## src/rtl/xor_stream_cipher.sv

```systemverilog
// -----------------------------------------------------------------------------
// xor_stream_cipher
//   Streaming XOR encrypt/decrypt engine. Encryption and decryption are the
//   same operation. The key is loaded one word at a time and is then used in
//   one of two ways: as a rotating static key, or as the seed of a Galois LFSR
//   keystream. Both the input and output sides use valid/ready handshakes,
//   and the output is a single registered pipeline stage.
//
// Parameters
//   DATA_W     data/key word width in bits
//   KEY_WORDS  key length in words; KW = KEY_WORDS*DATA_W is the LFSR width
//   LFSR_TAPS  Galois tap mask, KW bits wide
//
// Ports
//   clk        rising-edge clock
//   rst_n      asynchronous active-low reset
//   key_load   pulse: abort the current stream and start a key load
//   key_valid  qualifies key_word while loading
//   key_word   key word; the first word lands in key[DATA_W-1:0]
//   mode       0 = static rotating key, 1 = LFSR keystream (sampled on last word)
//   s_valid    input beat valid
//   s_data     plaintext/ciphertext in
//   s_ready    input beat accepted when s_valid & s_ready
//   m_valid    output beat valid
//   m_data     s_data XOR keystream word
//   m_ready    downstream accepts when m_valid & m_ready
//   key_ok     key loaded; stream running
// -----------------------------------------------------------------------------
module xor_stream_cipher #(
    parameter int unsigned                       DATA_W    = 8,
    parameter int unsigned                       KEY_WORDS = 4,
    parameter logic [KEY_WORDS*DATA_W-1:0]       LFSR_TAPS = 32'h80200003
) (
    input  logic              clk,
    input  logic              rst_n,
    input  logic              key_load,
    input  logic              key_valid,
    input  logic [DATA_W-1:0] key_word,
    input  logic              mode,
    input  logic              s_valid,
    input  logic [DATA_W-1:0] s_data,
    output logic              s_ready,
    output logic              m_valid,
    output logic [DATA_W-1:0] m_data,
    input  logic              m_ready,
    output logic              key_ok
);

    localparam int unsigned KW       = KEY_WORDS * DATA_W;
    localparam int unsigned IDX_W    = (KEY_WORDS > 1) ? $clog2(KEY_WORDS) : 1;
    localparam logic [IDX_W-1:0] LAST_IDX = IDX_W'(KEY_WORDS - 1);

    typedef enum logic [1:0] {
        ST_IDLE,
        ST_LOAD,
        ST_RUN
    } state_t;

    state_t state_q;
    state_t state_d;

    // Key storage, load word index, static-key stream index, LFSR, mode.
    logic [KEY_WORDS-1:0][DATA_W-1:0] key_q;
    logic [IDX_W-1:0]                 widx_q;
    logic [IDX_W-1:0]                 sidx_q;
    logic [KW-1:0]                    lfsr_q;
    logic                             mode_q;

    // Control strobes from the FSM.
    logic load_wr;
    logic load_last;
    logic accept;

    // Datapath helpers.
    logic [KEY_WORDS-1:0][DATA_W-1:0] key_merged;
    logic [KW-1:0]                    seed;
    logic [KW-1:0]                    lfsr_step;
    logic [IDX_W-1:0]                 sidx_next;
    logic [IDX_W-1:0]                 widx_next;
    logic [DATA_W-1:0]                ks;

    // -------------------------------------------------------------------------
    // State register
    // -------------------------------------------------------------------------
    always_ff @(posedge clk or negedge rst_n) begin
        if (!rst_n) begin
            state_q <= ST_IDLE;
        end else begin
            state_q <= state_d;
        end
    end

    // -------------------------------------------------------------------------
    // Next state and outputs. key_load wins over key_valid and s_valid in every
    // state, so s_ready is forced low in the cycle it is asserted.
    // -------------------------------------------------------------------------
    always_comb begin
        state_d   = state_q;
        key_ok    = 1'b0;
        s_ready   = 1'b0;
        load_wr   = 1'b0;
        load_last = 1'b0;
        accept    = 1'b0;

        case (state_q)
            ST_IDLE: begin
                if (key_load) begin
                    state_d = ST_LOAD;
                end
            end

            ST_LOAD: begin
                if (key_load) begin
                    state_d = ST_LOAD;
                end else if (key_valid) begin
                    load_wr = 1'b1;
                    if (widx_q == LAST_IDX) begin
                        load_last = 1'b1;
                        state_d   = ST_RUN;
                    end
                end
            end

            ST_RUN: begin
                key_ok = 1'b1;
                if (key_load) begin
                    state_d = ST_LOAD;
                end else begin
                    s_ready = ~m_valid | m_ready;
                    accept  = s_valid & s_ready;
                end
            end

            default: begin
                state_d = ST_IDLE;
            end
        endcase
    end

    // -------------------------------------------------------------------------
    // Datapath helpers
    // -------------------------------------------------------------------------
    always_comb begin
        // The seed must include the word arriving this cycle, which is not
        // yet in key_q.
        key_merged         = key_q;
        key_merged[widx_q] = key_word;
        seed               = (key_merged == '0) ? KW'(1) : key_merged;

        lfsr_step = (lfsr_q >> 1) ^ (lfsr_q[0] ? LFSR_TAPS : '0);

        sidx_next = (sidx_q == LAST_IDX) ? '0 : sidx_q + 1'b1;
        widx_next = (widx_q == LAST_IDX) ? '0 : widx_q + 1'b1;

        ks = mode_q ? lfsr_q[DATA_W-1:0] : key_q[sidx_q];
    end

    // -------------------------------------------------------------------------
    // Key, keystream and output registers
    // -------------------------------------------------------------------------
    always_ff @(posedge clk or negedge rst_n) begin
        if (!rst_n) begin
            key_q   <= '0;
            widx_q  <= '0;
            sidx_q  <= '0;
            lfsr_q  <= '0;
            mode_q  <= 1'b0;
            m_valid <= 1'b0;
            m_data  <= '0;
        end else if (key_load) begin
            // Abort: drop the pending output beat and any partial key.
            key_q   <= '0;
            widx_q  <= '0;
            sidx_q  <= '0;
            m_valid <= 1'b0;
        end else begin
            if (load_wr) begin
                key_q[widx_q] <= key_word;
                widx_q        <= widx_next;
                if (load_last) begin
                    mode_q <= mode;
                    lfsr_q <= seed;
                    sidx_q <= '0;
                end
            end

            if (accept) begin
                m_valid <= 1'b1;
                m_data  <= s_data ^ ks;
                if (mode_q) begin
                    lfsr_q <= lfsr_step;
                end else begin
                    sidx_q <= sidx_next;
                end
            end else if (m_ready) begin
                m_valid <= 1'b0;
            end
        end
    end

endmodule
```

## config.mk

```make
export PLATFORM = asap7
export DESIGN_NAME = xor_stream_cipher
export DESIGN_NICKNAME = d
export VERILOG_FILES = /design/src/rtl/xor_stream_cipher.sv
export SDC_FILE = /design/constraint.sdc
export NUM_CORES = 1
export LEC_CHECK = 0
export BUFFER_PORTS_ARGS = -buffer_cell BUFx4_ASAP7_75t_R
export CORE_MARGIN = 2.5
export CORE_UTILIZATION = 30
export CORNER = TC
export CTS_CLUSTER_DIAMETER = 15
export DETAILED_ROUTE_END_ITERATION = 7
export HOLD_SLACK_MARGIN = 15.0
export PLACE_DENSITY_LB_ADDON = 0.1
export SYNTH_ARGS = -nofsm -noshare
export SYNTH_HDL_FRONTEND = slang
export SYNTH_SLANG_ARGS = --single-unit
```

## constraint.sdc

```tcl
# times in ps, capacitances in fF
create_clock -name clk -period 400 [get_ports clk]
set_clock_uncertainty 20 [all_clocks]
set_input_delay 20 -clock clk [delete_from_list [all_inputs] [get_ports clk]]
set_output_delay 20 -clock clk [all_outputs]
set_load 2 [all_outputs]
```

## asap7_excerpts/config.mk

```make
# From asap7/config.mk (excerpt)
# A value set with ?= is a default, which the design's own settings replace.
export DONT_USE_CELLS          = *x1p*_ASAP7* *xp*_ASAP7*
export DONT_USE_CELLS          += SDF* ICG*
export PLACE_DENSITY ?= 0.60
export MIN_ROUTING_LAYER       ?= M2
export MIN_CLK_ROUTING_LAYER   ?= M4
export MAX_ROUTING_LAYER       ?= M7
```

## asap7_excerpts/tech.lef

```lef
# From asap7/lef/asap7_tech_1x_201209.lef (excerpt)
LAYER M2
  TYPE ROUTING ;
  DIRECTION HORIZONTAL ;
  WIDTH 0.018 ;
  PITCH 0.045 0.036 ;
END M2
LAYER M3
  TYPE ROUTING ;
  DIRECTION VERTICAL ;
  PITCH 0.036 ;
  WIDTH 0.018 ;
END M3
LAYER M4
  TYPE ROUTING ;
  DIRECTION HORIZONTAL ;
  PITCH 0.048 ;
  WIDTH 0.024 ;
END M4
LAYER M5
  TYPE ROUTING ;
  DIRECTION VERTICAL ;
  PITCH 0.048 ;
  WIDTH 0.024 ;
END M5
LAYER M6
  TYPE ROUTING ;
  DIRECTION HORIZONTAL ;
  PITCH 0.064 ;
  WIDTH 0.032 ;
END M6
LAYER M7
  TYPE ROUTING ;
  DIRECTION VERTICAL ;
  PITCH 0.064 ;
  WIDTH 0.032 ;
  TYPE ROUTING ;
  DIRECTION VERTICAL ;
END M7
# From asap7/lef/asap7sc7p5t_28_R_1x_220121a.lef (excerpt)
SITE asap7sc7p5t
  CLASS CORE ;
  SIZE 0.054 BY 0.270 ;
END asap7sc7p5t
```

## asap7_excerpts/setRC.tcl

```tcl
# From asap7/setRC.tcl (excerpt)
# kohm/um and fF/um, for estimates until the routed wires are extracted.
set_layer_rc -layer M2 -resistance 4.62311E-02 -capacitance 1.84542E-01
set_layer_rc -layer M3 -resistance 3.63251E-02 -capacitance 1.53955E-01
set_layer_rc -layer M4 -resistance 2.03083E-02 -capacitance 1.89434E-01
set_layer_rc -layer M5 -resistance 1.93005E-02 -capacitance 1.71593E-01
set_layer_rc -layer M6 -resistance 1.18619E-02 -capacitance 1.76146E-01
set_layer_rc -layer M7 -resistance 1.25311E-02 -capacitance 1.47030E-01
set_wire_rc -signal -resistance 3.23151E-02 -capacitance 1.73323E-01
set_wire_rc -clock -resistance 5.13971E-02 -capacitance 1.44549E-01
```

## asap7_excerpts/cells.lib

```liberty
/* Parts of the Liberty data used for synthesis and timing (excerpt, values as in the source). It
   holds, for a selection of cell families, the type with the most total area after synthesis (run
   1). It also covers part of the worst setup path after synthesis (run 1). Some of that path's arcs
   have their delay table, with only the index points near the path's slews and loads. Where several
   tables fit an arc's edges, the slowest sets its delay; tables that set no delay on this path are
   left out. All files have the units and conditions of the first. Everything else is left out. */
/* asap7/lib/NLDM/asap7sc7p5t_AO_RVT_TT_nldm_211120.lib.gz */
library (asap7sc7p5t_AO_RVT_TT_nldm_211120) {
  delay_model : table_lookup;
  capacitive_load_unit (1,ff);
  leakage_power_unit : "1pW";
  time_unit : "1ps";
  voltage_unit : "1V";
  nom_temperature : 25;
  nom_voltage : 0.7;
  operating_conditions (PVT_0P7V_25C) {
    process : 1;
    temperature : 25;
    voltage : 0.7;
  }
  cell (AO21x1_ASAP7_75t_R) {
    area : 0.08748;
    leakage_power () {
      value : 121.333;
    }
    pin (Y) {
      direction : output;
      function : "(A1 * A2) + (B)";
    }
    pin (A1) {
      direction : input;
      capacitance : 0.556025;
    }
    pin (A2) {
      direction : input;
      capacitance : 0.57002;
    }
    pin (B) {
      direction : input;
      capacitance : 0.570737;
    }
  }
}
/* asap7/lib/NLDM/asap7sc7p5t_INVBUF_RVT_TT_nldm_220122.lib.gz */
library (asap7sc7p5t_INVBUF_RVT_TT_nldm_211120) {
  lu_table_template (delay_template_7x7_x1) {
    variable_1 : input_net_transition;
    variable_2 : total_output_net_capacitance;
  }
  cell (BUFx12f_ASAP7_75t_R) {
    area : 0.26244;
    pin (Y) {
      direction : output;
      function : "A";
      timing () {
        related_pin : "A";
        timing_sense : positive_unate;
        timing_type : combinational;
        cell_fall (delay_template_7x7_x1) {
          index_1 ("20, 40, 80");
          index_2 ("5.76, 11.52");
          values ( \
            "21.6225, 23.9807", \
            "27.5888, 30.0249", \
            "35.7581, 38.3931" \
          );
        }
      }
    }
    pin (A) {
      direction : input;
      capacitance : 2.34288;
    }
  }
}
/* asap7/lib/NLDM/asap7sc7p5t_OA_RVT_TT_nldm_211120.lib.gz */
library (asap7sc7p5t_OA_RVT_TT_nldm_211120) {
  lu_table_template (delay_template_7x7_x1) {
    variable_1 : input_net_transition;
    variable_2 : total_output_net_capacitance;
  }
  cell (OA211x2_ASAP7_75t_R) {
    area : 0.11664;
    pin (Y) {
      direction : output;
      function : "(A1 * B * C) + (A2 * B * C)";
      timing () {
        related_pin : "A2";
        timing_sense : positive_unate;
        timing_type : combinational;
        cell_rise (delay_template_7x7_x1) {
          index_1 ("10, 20");
          index_2 ("1.44, 2.88");
          values ( \
            "26.9436, 31.0814", \
            "29.9906, 34.1595" \
          );
        }
      }
      timing () {
        related_pin : "B";
        timing_sense : positive_unate;
        timing_type : combinational;
        when : "(A1 * !A2 * C)";
        cell_rise (delay_template_7x7_x1) {
          index_1 ("10, 20, 40");
          index_2 ("1.44, 2.88, 5.76");
          values ( \
            "28.1596, 32.3016, 39.224", \
            "30.5514, 34.6914, 41.607", \
            "35.2752, 39.3389, 46.2939" \
          );
        }
      }
    }
    pin (A1) {
      direction : input;
      capacitance : 0.488092;
    }
    pin (A2) {
      direction : input;
      capacitance : 0.516908;
    }
    pin (B) {
      direction : input;
      capacitance : 0.393812;
    }
    pin (C) {
      direction : input;
      capacitance : 0.404454;
    }
  }
  cell (OAI21x1_ASAP7_75t_R) {
    area : 0.11664;
    leakage_power () {
      value : 140.085;
    }
    pin (Y) {
      direction : output;
      function : "(!A1 * !A2) + (!B)";
    }
    pin (A1) {
      direction : input;
      capacitance : 1.1124;
    }
    pin (A2) {
      direction : input;
      capacitance : 0.952497;
    }
    pin (B) {
      direction : input;
      capacitance : 1.25069;
    }
  }
}
/* asap7/lib/NLDM/asap7sc7p5t_SEQ_RVT_TT_nldm_220123.lib */
library (asap7sc7p5t_SEQ_RVT_TT_nldm_220123) {
  lu_table_template (delay_template_7x7) {
    variable_1 : input_net_transition;
    variable_2 : total_output_net_capacitance;
  }
  cell (DFFASRHQNx1_ASAP7_75t_R) {
    area : 0.37908;
    leakage_power () {
      value : 288.555;
    }
    pin (QN) {
      direction : output;
      function : "IQN";
      timing () {
        related_pin : "CLK";
        timing_sense : non_unate;
        timing_type : rising_edge;
        cell_fall (delay_template_7x7) {
          index_1 ("5, 10");
          index_2 ("5.76, 11.52, 23.04");
          values ( \
            "80.6453, 102.26, 141.037", \
            "82.3745, 103.994, 142.767" \
          );
        }
      }
    }
    pin (CLK) {
      direction : input;
      capacitance : 0.462899;
    }
    pin (D) {
      direction : input;
      capacitance : 0.561679;
    }
    pin (RESETN) {
      direction : input;
      capacitance : 0.73979;
    }
    pin (SETN) {
      direction : input;
      capacitance : 1.07945;
    }
    ff (IQN,IQNN) {
      clear : "!SETN";
      clocked_on : "CLK";
      next_state : "!D";
      preset : "!RESETN";
    }
  }
}
/* asap7/lib/NLDM/asap7sc7p5t_SIMPLE_RVT_TT_nldm_211120.lib.gz */
library (asap7sc7p5t_SIMPLE_RVT_TT_nldm_211120) {
  lu_table_template (delay_template_7x7_x1) {
    variable_1 : input_net_transition;
    variable_2 : total_output_net_capacitance;
  }
  cell (AND5x1_ASAP7_75t_R) {
    area : 0.11664;
    pin (Y) {
      direction : output;
      function : "(A * B * C * D * E)";
      timing () {
        related_pin : "E";
        timing_sense : positive_unate;
        timing_type : combinational;
        cell_rise (delay_template_7x7_x1) {
          index_1 ("10, 20");
          index_2 ("5.76, 11.52");
          values ( \
            "61.6169, 85.1596", \
            "63.2084, 86.7433" \
          );
        }
      }
    }
    pin (A) {
      direction : input;
      capacitance : 0.515454;
    }
    pin (B) {
      direction : input;
      capacitance : 0.467662;
    }
    pin (C) {
      direction : input;
      capacitance : 0.466734;
    }
    pin (D) {
      direction : input;
      capacitance : 0.468173;
    }
    pin (E) {
      direction : input;
      capacitance : 0.505024;
    }
  }
  cell (NAND2x1_ASAP7_75t_R) {
    area : 0.08748;
    leakage_power () {
      value : 91.2355;
    }
    pin (Y) {
      direction : output;
      function : "(!A) + (!B)";
    }
    pin (A) {
      direction : input;
      capacitance : 0.990183;
    }
    pin (B) {
      direction : input;
      capacitance : 0.990331;
    }
  }
  cell (NAND3x1_ASAP7_75t_R) {
    area : 0.16038;
    pin (Y) {
      direction : output;
      function : "(!A) + (!B) + (!C)";
      timing () {
        related_pin : "A";
        timing_sense : negative_unate;
        timing_type : combinational;
        cell_rise (delay_template_7x7_x1) {
          index_1 ("10, 20");
          index_2 ("0.72, 1.44, 2.88, 5.76");
          values ( \
            "11.3583, 14.5689, 20.5383, 32.164", \
            "14.7133, 18.0417, 23.9237, 35.6687" \
          );
        }
      }
    }
    pin (A) {
      direction : input;
      capacitance : 1.29358;
    }
    pin (B) {
      direction : input;
      capacitance : 1.26033;
    }
    pin (C) {
      direction : input;
      capacitance : 1.208;
    }
  }
}
```

# Use of the excerpt's cells after synthesis (run 1)
# synth_cells_by_type
cell,n,area_um2
DFFASRHQNx1,80,30.326
AO21x1,44,3.849
OAI21x1,30,3.499
OA211x2,27,3.149
NAND2x1,34,2.974
AND5x1,3,0.350
NAND3x1,2,0.321
BUFx12f,1,0.262
other types (26),289,25.865
total,510,70.596

# Slew, load and delay along the worst setup path after synthesis (run 1)
# Ideal clock, no wire load.
# synth_path_start
kind,flip-flop to flip-flop
launch_clock_arrival_ps,0.0
# synth_path_arcs
cell,pins,edge_in_out,input_transition_ps,output_load_fF,arc_delay_ps
DFFASRHQNx1,CLK -> QN,rise -> fall,0.0,7.53,85.6
BUFx12f,A -> Y,fall -> fall,67.3,8.02,34.2
NAND3x1,A -> Y,fall -> rise,12.3,1.56,15.8
AND4x1,D -> Y,rise -> rise,26.3,0.39,31.0
OA211x2,B -> Y,rise -> rise,12.0,0.51,25.9
AND5x1,E -> Y,rise -> rise,10.3,0.47,40.0
AND5x1,C -> Y,rise -> rise,14.6,0.52,39.6
OA211x2,A2 -> Y,rise -> rise,15.0,0.56,25.9
# synth_path_end
t_arrival_ps,298.1
required_time_ps,360.4
path_slack_ps,62.3

==> impl_metrics.json, run 1 <==
{
  "status": "finished clean",
  "yosysUniqueCellTypes": 34,
  "vdd_drop_max_mv": 1.575,
  "die_w_um": 20.34,
  "setup_ws_ps": 35.61,
  "layout-drive-gt1-share_pct": 34.30,
  "crit_path_start_kind": "flip-flop",
  "regToRegSetupSlack_ps": 36,
  "root_buffer": "BUFx4",
  "rsz0062_at_grt": "no",
  "grt_max_degree": 81,
  "timing.final.crit_share_pct": 91.10,
  "whs_ps": 20.99,
  "drt_pass1_iterations": 4,
  "ys_ff_latch": 80,
  "maxCapViolations": 0,
  "worstSetupPathType": "reg2reg",
  "powerDensity_mw_per_mm2": 6374,
  "clkTransAtPathRegs_ps": 25,
  "multi_input_area_um2": 33.97,
  "port_buffers": 33,
  "min_path_type": "in2async",
  "core_um2": 231.1,
  "rows": 56,
  "cts.hold.buffers_added": 70,
  "syn_area_per_cell_um2": 0.1384,
  "period_needed_ps": 364.4,
  "area_growth_pct": 21.71,
  "place_area_um2": 78.99,
  "ys_async_sr_fraction_pct": 100.0,
  "p_leak_uw": 0.06619,
  "finalSetupTns_ps": 0,
  "pre_cts_ws_ps": 42.03,
  "hold_violations": 0,
  "clk_path_buf_depth": 2,
  "stdcell_area_um2": 85.92,
  "finalSetupViolCount": 0,
  "layout_common_cells": "DFFASRHQNx1, TIEHIx1, BUFx2",
  "routed_via_density": 7.231,
  "drt.antenna.violating_nets": 0,
  "drtIter0Drc": 142,
  "grt_usage_pct": 5.956,
  "ys_seq_area_share_pct": 42.96,
  "drv_slew": 0,
  "layout.nets": 708,
  "critical_path.endpoint_type": "flip-flop",
  "post_cts.repair.setup_buffers": 0,
  "grt_overflow": 0,
  "routed_wl_um": 2053,
  "n_fill_cell": 1189,
  "diodes": 0,
  "grt_pass1_vias": 4948,
  "r2r-start": "widx_q[0]",
  "cts_buffers": 9,
  "die_area_um2": 413.7,
  "critPathArrivalTime_ps": 393,
  "start_util_pct": 30.55,
  "insertion_delay_ps": 66,
  "tightest_slew_ps": 182.9,
  "synth-main-ff-cell": "DFFASRHQNx1",
  "ios": 34,
  "tritoncts": "built",
  "crit_fanout": 8,
  "htreeDepth": 3,
  "seq_area_um2": 30.33,
  "yosysWarnings": 1,
  "post-dp-hpwl_um": 1464,
  "clock_sinks": 80,
  "synthCells": 510,
  "startpoint": "widx_q[0]",
  "fmax_mhz": 2744,
  "netlist_area_um2": 70.60,
  "grt_pass1_wl_um": 3035,
  "drc": 0,
  "place.gp.congestion": 0.5822,
  "cp_data_required_time_ps": 429,
  "vias": 5785,
  "slew_headroom_pct": 42.84,
  "die_height_um": 20.34,
  "wl_per_cell_um": 2.566
}
-- cell usage after synthesis (all sizes together), types with 11 or more instances --
library cell | number | area share [%]
DFFASRHQN | 80 | 43
INV | 66 | 4.1
AO21 | 44 | 5.5
BUF | 36 | 4.8
NAND2 | 36 | 4.6
OR3 | 32 | 4.0
OA21 | 30 | 4.3
OAI21 | 30 | 5.0
OA211 | 27 | 4.5
AND3 | 19 | 2.4
NOR2 | 19 | 2.4
AND2 | 17 | 2.1
AO32 | 16 | 2.6
AO221 | 11 | 2.3
-- cells by family (layout without fill, tap and decap cells) --
kind of cell / count (synthesis) / in the layout / synth area share [%]
xor+xnor: 11 / 11 / 2.499
buf+inv: 102 / 201 / 8.860
simple gates: 143 / 143 / 18.48
other cells: 1 / 80 / 0.06196
flops: 80 / 80 / 42.96
compound gates: 173 / 173 / 27.14
-- report_power, final --
part           switching [µW]  internal, µW
Sequential               23.3           205
Clock                    81.8          71.7
Combinational            80.8          85.2
-- metal layers --
metal | share of wire, % | wire length (µm) | up-vias | GRT usage, %
M7 | 0 | 0 | - | 0
M6 | 0 | 0 | 0 | 0
M5 | 3.2 | 66 | 2 | 1.659
M4 | 9.8 | 202 | 46 | 1.899
M3 | 47 | 967 | 374 | 11.41
M2 | 40 | 816 | 3311 | 14.10
M1 | - | - | 2052 | -
-- path summary, 6_finish.rpt --
path / end / cells after the start
max reg2reg: lfsr_q[0] / 7
min in group clk: key_q[12] / 5
max: lfsr_q[0] / 7
max in group asynchronous: m_valid / 6
min reg2reg: lfsr_q[19] / 1
min: lfsr_q[31] / 6
-- layout make-up --
cell class              count  area share [%]
well taps                 112           3.801
inverters                  66           3.377
flip-flops and latches     80           35.30
clock buffers              12           1.748
tie cells                  80           4.073
multi-input cells         327           39.54
repair buffers            121           12.00
clock inverters             2          0.1697
-- stage by stage --
| step | power, µW | std cells | utilization, % |
|---|---|---|---|
| 6_report | 547.6 | 800 | 37.18 |
| 4_1_cts | 549.9 | 799 | 37.15 |
| 5_1_grt | 567.6 | 800 | 37.18 |
| 3_3_place_gp | 384.4 | 715 | 34.19 |
| 3_5_place_dp | 384.3 | 715 | 34.19 |
| 2_1_floorplan | 351.0 | 589 | - |
-- state kept, by name, summed over array words and instances (netlist names) --
register  count
key_q        32
lfsr_q       32
m_data        8
m_valid       1
mode_q        1
sidx_q        2
state_q       2
widx_q        2
-- worst max-delay path: stages (launching register included) --
cell and delay [ps]:
DFFASRHQNx1 95, BUFx3 39, AO21x1 25, AND4x1 31
OA211x2 27, AND5x1 41, AND5x1 41, OA211x2 27
Power figures use the tool's default switching activity.
==> run 2: changes to the inputs <==
--- a/config.mk
+++ b/config.mk
@@ -6,6 +6,8 @@
 export NUM_CORES = 1
 export LEC_CHECK = 0
 export BUFFER_PORTS_ARGS = -buffer_cell BUFx4_ASAP7_75t_R
+export CELL_PAD_IN_SITES_DETAIL_PLACEMENT = 0
+export CELL_PAD_IN_SITES_GLOBAL_PLACEMENT = 1
 export CORE_MARGIN = 2.5
 export CORE_UTILIZATION = 30
 export CORNER = TC
==> impl_metrics.json, run 2 (synthesis results as in run 1) <==
{
  "status": "finished clean",
  "wl_per_cell_um": 2.679,
  "post_cts.repair.setup_buffers": 0,
  "tritoncts": "built",
  "worstSetupPathType": "reg2reg",
  "grt_overflow": 0,
  "root_buffer": "BUFx4",
  "fmax_mhz": 2646,
  "p_leak_uw": 0.06569,
  "die_w_um": 20.34,
  "min_path_type": "in2reg",
  "start_util_pct": 30.55,
  "area_growth_pct": 21.44,
  "cts_buffers": 9,
  "grt_pass1_vias": 5118,
  "htreeDepth": 3,
  "powerDensity_mw_per_mm2": 6184,
  "cp_data_required_time_ps": 443,
  "drt.antenna.violating_nets": 0,
  "layout_common_cells": "DFFASRHQNx1, TIEHIx1, BUFx2",
  "drt_pass1_iterations": 4,
  "routed_via_density": 7.215,
  "period_needed_ps": 377.9,
  "cts.hold.buffers_added": 71,
  "die_height_um": 20.34,
  "layout.nets": 710,
  "tightest_slew_ps": 134.7,
  "critPathArrivalTime_ps": 420,
  "core_um2": 231.1,
  "worstPathCellList": "BUFx3, OR2x2, OR5x1, BUFx3, AND2x2, AO32x1, BUFx2",
  "drtIter0Drc": 158,
  "regToRegSetupSlack_ps": 22,
  "critical_path.endpoint_type": "flip-flop",
  "port_buffers": 33,
  "reg.largest.list": "key_q: 32 flops, lfsr_q: 32 flops, m_data: 8 flops",
  "multi_input_area_um2": 33.97,
  "placed_cells": 717,
  "final_cells": 803,
  "die_area_um2": 413.7,
  "finalSetupViolCount": 0,
  "drc": 0,
  "diodes": 0,
  "insertion_delay_ps": 66,
  "grt_pass1_wl_um": 3148,
  "place_area_um2": 79.05,
  "vdd_drop_max_mv": 1.888,
  "crit_fanout": 20,
  "cpPeakStageDelay_ps": 66,
  "crit_path_start_kind": "flip-flop",
  "cp_slowest_cell": "OR5x1",
  "clk_path_buf_depth": 2,
  "power_uw": 530.1,
  "maxCapViolations": 0,
  "rows": 56,
  "finalSetupTns_ps": 0,
  "n_fill_cell": 1170,
  "crit_path_frequent_cell": "BUFx3",
  "post-dp-hpwl_um": 1536,
  "clock_sinks": 80,
  "timing.final.crit_share_pct": 94.47,
  "stdcell_area_um2": 85.73,
  "vias": 5794,
  "grt_max_degree": 81,
  "hold_violations": 0,
  "utilization_pct": 37.10,
  "layout-drive-gt1-share_pct": 34.59,
  "seq_area_um2": 30.33,
  "routed_wl_um": 2151,
  "ios": 34,
  "clkTransAtPathRegs_ps": 26,
  "drv_slew": 0,
  "slew_headroom_pct": 57.92,
  "rsz0062_at_grt": "no",
  "grt_usage_pct": 6.181,
  "place.gp.congestion": 0.5885
}
## run 2: critical path: cells and delay by family (launching register included)
| family | cells | cell delay, ps |
|---|---|---|
| AND/OR/NAND/NOR | 3 | 144 |
| buffers and inverters | 3 | 98 |
| flip-flops | 1 | 65 |
| AO/OA/AOI/OAI | 1 | 35 |
## run 2: worst paths after layout
kind | end | start | cells after the start
worst max-delay path | key_q[31] | widx_q[1] | 7
worst min-delay path | key_q[12] | key_word[4] | 5
worst max register to register | key_q[31] | widx_q[1] | 7
worst min register to register | lfsr_q[18] | lfsr_q[18] | 1
max in group asynchronous | key_q[28] | rst_n | 6
min in group asynchronous | key_q[14] | rst_n | 6
## run 2: stage by stage
stage | setup slack, ps | hold WS [ps]
after floorplan | 62.33 | -21.16
after global placement | 44.72 | 24.21
after detailed placement | 40.86 | 36.23
after CTS | 26.42 | 15.09
after global routing | 15.28 | 15.41
final | 22.13 | 17.63
## run 2: cell type report
cell class	count	area share, %
inverter	66	3.384
timing repair buffer	123	12.09
tie	80	4.082
sequential	80	35.37
clock buffer	10	1.156
clock inverter	5	0.4762
tap	112	3.810
multi-input combinational	327	39.63
## run 2: per-layer routing
layer | track usage (%) | up-vias | wire [µm]
M1 | - | 2057 | -
M2 | 14.82 | 3380 | 889
M3 | 12.25 | 316 | 1031
M4 | 1.645 | 41 | 171
M5 | 1.292 | 0 | 58
M6 | 0 | 0 | 0
M7 | 0 | - | 0
## run 2: report_power, final
| group | internal, µW | switching, µW |
|---|---|---|
| Combinational | 85.0 | 81.7 |
| Sequential | 205 | 22.3 |
| Clock | 48.7 | 87.8 |
==> run 3: changes to the inputs <==
--- a/config.mk
+++ b/config.mk
@@ -5,6 +5,7 @@
 export SDC_FILE = /design/constraint.sdc
 export NUM_CORES = 1
 export LEC_CHECK = 0
+export ABC_CLOCK_PERIOD_IN_PS = 419
 export BUFFER_PORTS_ARGS = -buffer_cell BUFx4_ASAP7_75t_R
 export CELL_PAD_IN_SITES_DETAIL_PLACEMENT = 0
 export CELL_PAD_IN_SITES_GLOBAL_PLACEMENT = 1
==> constraint.sdc (replaced) <==
# times in ps, capacitances in fF
create_clock -name clk -period 419 [get_ports clk]
set_clock_uncertainty 20 [all_clocks]
set_input_delay 20.95 -clock clk [delete_from_list [all_inputs] [get_ports clk]]
set_output_delay 20.95 -clock clk [all_outputs]
set_load 2 [all_outputs]
==> impl_metrics.json, run 3 (synthesis results as in run 1) <==
{
  "path_delay_family": "simple AND/OR/NAND/NOR gates",
  "place.gp.congestion": 0.5671,
  "power_uw": 533.0,
  "port_buffers": 33,
  "wl_per_cell_um": 2.690,
  "seq_area_um2": 30.33,
  "power_switching_uw": 184.5,
  "layout_common_cells": "DFFASRHQNx1, TIEHIx1, BUFx2",
  "layout-drive-gt1-share_pct": 34.21,
  "insertion_delay_ps": 68,
  "drt.antenna.violating_nets": 0,
  "multi_input_area_um2": 33.97,
  "startpoint": "widx_q[1]",
  "tritoncts": "built",
  "root_buffer": "BUFx4",
  "path_buf_inv": 2,
  "final_cells": 799,
  "min_path_type": "in2reg",
  "rows": 56,
  "post-dp-hpwl_um": 1507,
  "cts_buffers": 9,
  "vdd_drop_max_mv": 1.509,
  "clkTransAtPathRegs_ps": 30,
  "core_um2": 231.1,
  "ios": 34,
  "cpPeakStageDelay_ps": 83,
  "utilization_pct": 37.11,
  "maxCapViolations": 0,
  "r2r-start": "widx_q[1]",
  "diodes": 0,
  "n_fill_cell": 1214,
  "vias": 5862,
  "drtIter0Drc": 96,
  "p_clk_share_pct": 29.5,
  "p_int_uw": 348.5,
  "grt_usage_pct": 6.255,
  "placed_cells": 713,
  "die_height_um": 20.34,
  "cp_data_required_time_ps": 461,
  "post_cts.repair.setup_buffers": 0,
  "fmax_mhz": 2722,
  "area_growth_pct": 21.46,
  "power_switching_share_pct": 34.61,
  "p_seq_share_pct": 40.6,
  "worstSetupPathType": "reg2reg",
  "min_from": "key_word[4]",
  "power.share.combinational_pct": 29.9,
  "finalSetupTns_ps": 0,
  "die_area_um2": 413.7,
  "drc": 0,
  "critical_path.endpoint_type": "flip-flop",
  "timing.final.crit_share_pct": 87.69,
  "hold_violations": 0,
  "drv_slew": 0,
  "grt_pass1_vias": 5118,
  "routed_wl_um": 2149,
  "grt_pass1_wl_um": 3185,
  "clk_path_buf_depth": 2,
  "period_needed_ps": 367.4,
  "status": "finished clean",
  "routed_via_density": 7.337,
  "cts.hold.buffers_added": 68,
  "crit_fanout": 17,
  "critPathArrivalTime_ps": 410,
  "start_util_pct": 30.55,
  "finalSetupViolCount": 0,
  "worstPathCellList": "OR2x2, OR5x1, BUFx3, AND2x2, AO32x1, BUFx2",
  "rsz0062_at_grt": "no",
  "slew_headroom_pct": 19.24,
  "cp_slowest_cell": "OR5x1",
  "tightest_slew_ps": 258.4,
  "powerDensity_mw_per_mm2": 6216,
  "reg.largest.list": "key_q: 32 flops, lfsr_q: 32 flops, m_data: 8 flops",
  "p_leak_uw": 0.06558,
  "htreeDepth": 3,
  "layout.nets": 705,
  "grt_max_degree": 81,
  "drt_pass1_iterations": 3,
  "die_w_um": 20.34,
  "clock_sinks": 80,
  "crit_path_start_kind": "flip-flop",
  "grt_overflow": 0
}
## run 3: cell count changes in the layout (fill, tap and decap cells not counted), sizes merged
cell / delta
INV: -2
BUF: -2
## run 3: per-layer routing
metal	routed length, µm	vias to the layer above	global-route usage, %
M7	0	-	0
M6	0	0	0
M5	63	0	1.582
M4	135	43	1.203
M3	1025	319	12.23
M2	924	3452	15.35
M1	-	2048	-
## run 3: worst register-to-register path, stage by stage (launching register included)
cell and delay (ps):
DFFASRHQNx1 72, OR2x2 38, OR5x1 85, BUFx3 53
AND2x2 42, AO32x1 36, BUFx2 20
## run 3: power groups by stage
stage	sequential (µW)	clock (µW)	combinational [µW]
after global placement	222	0	145
after floorplan	218	0	117
after CTS	216	160	159
final	216	157	159
after global routing	218	167	168
after detailed placement	222	0	145
## run 3: worst paths after layout
path | end | cells after the start | slack, ps
min reg2reg | lfsr_q[19] | 1 | 35
max | key_q[26] | 6 | 52
max in group asynchronous | key_q[13] | 6 | 272
min in group asynchronous | key_q[7] | 6 | 23
min | lfsr_q[28] | 5 | 17
max reg2reg | key_q[26] | 6 | 52
## run 3: stage by stage
step                cell area, µm²  hold slack [ps]  setup WS [ps]
global route                 85.75            16.07          39.44
detailed placement           78.70            36.51          64.19
global placement             78.70            36.01          65.38
floorplan                    74.05           -20.21          81.33
CTS                          85.60            15.29          52.94
finish                       85.75            17.15          51.57
## run 3: layout make-up
cell class,count,share of cell area (%)
Clock buffer,13,1.836
Clock inverter,3,0.3061
Inverter,66,3.384
Multi-Input combinational cell,327,39.62
Sequential cell,80,35.37
Tap cell,112,3.809
Tie cell,80,4.081
Timing Repair Buffer,118,11.60
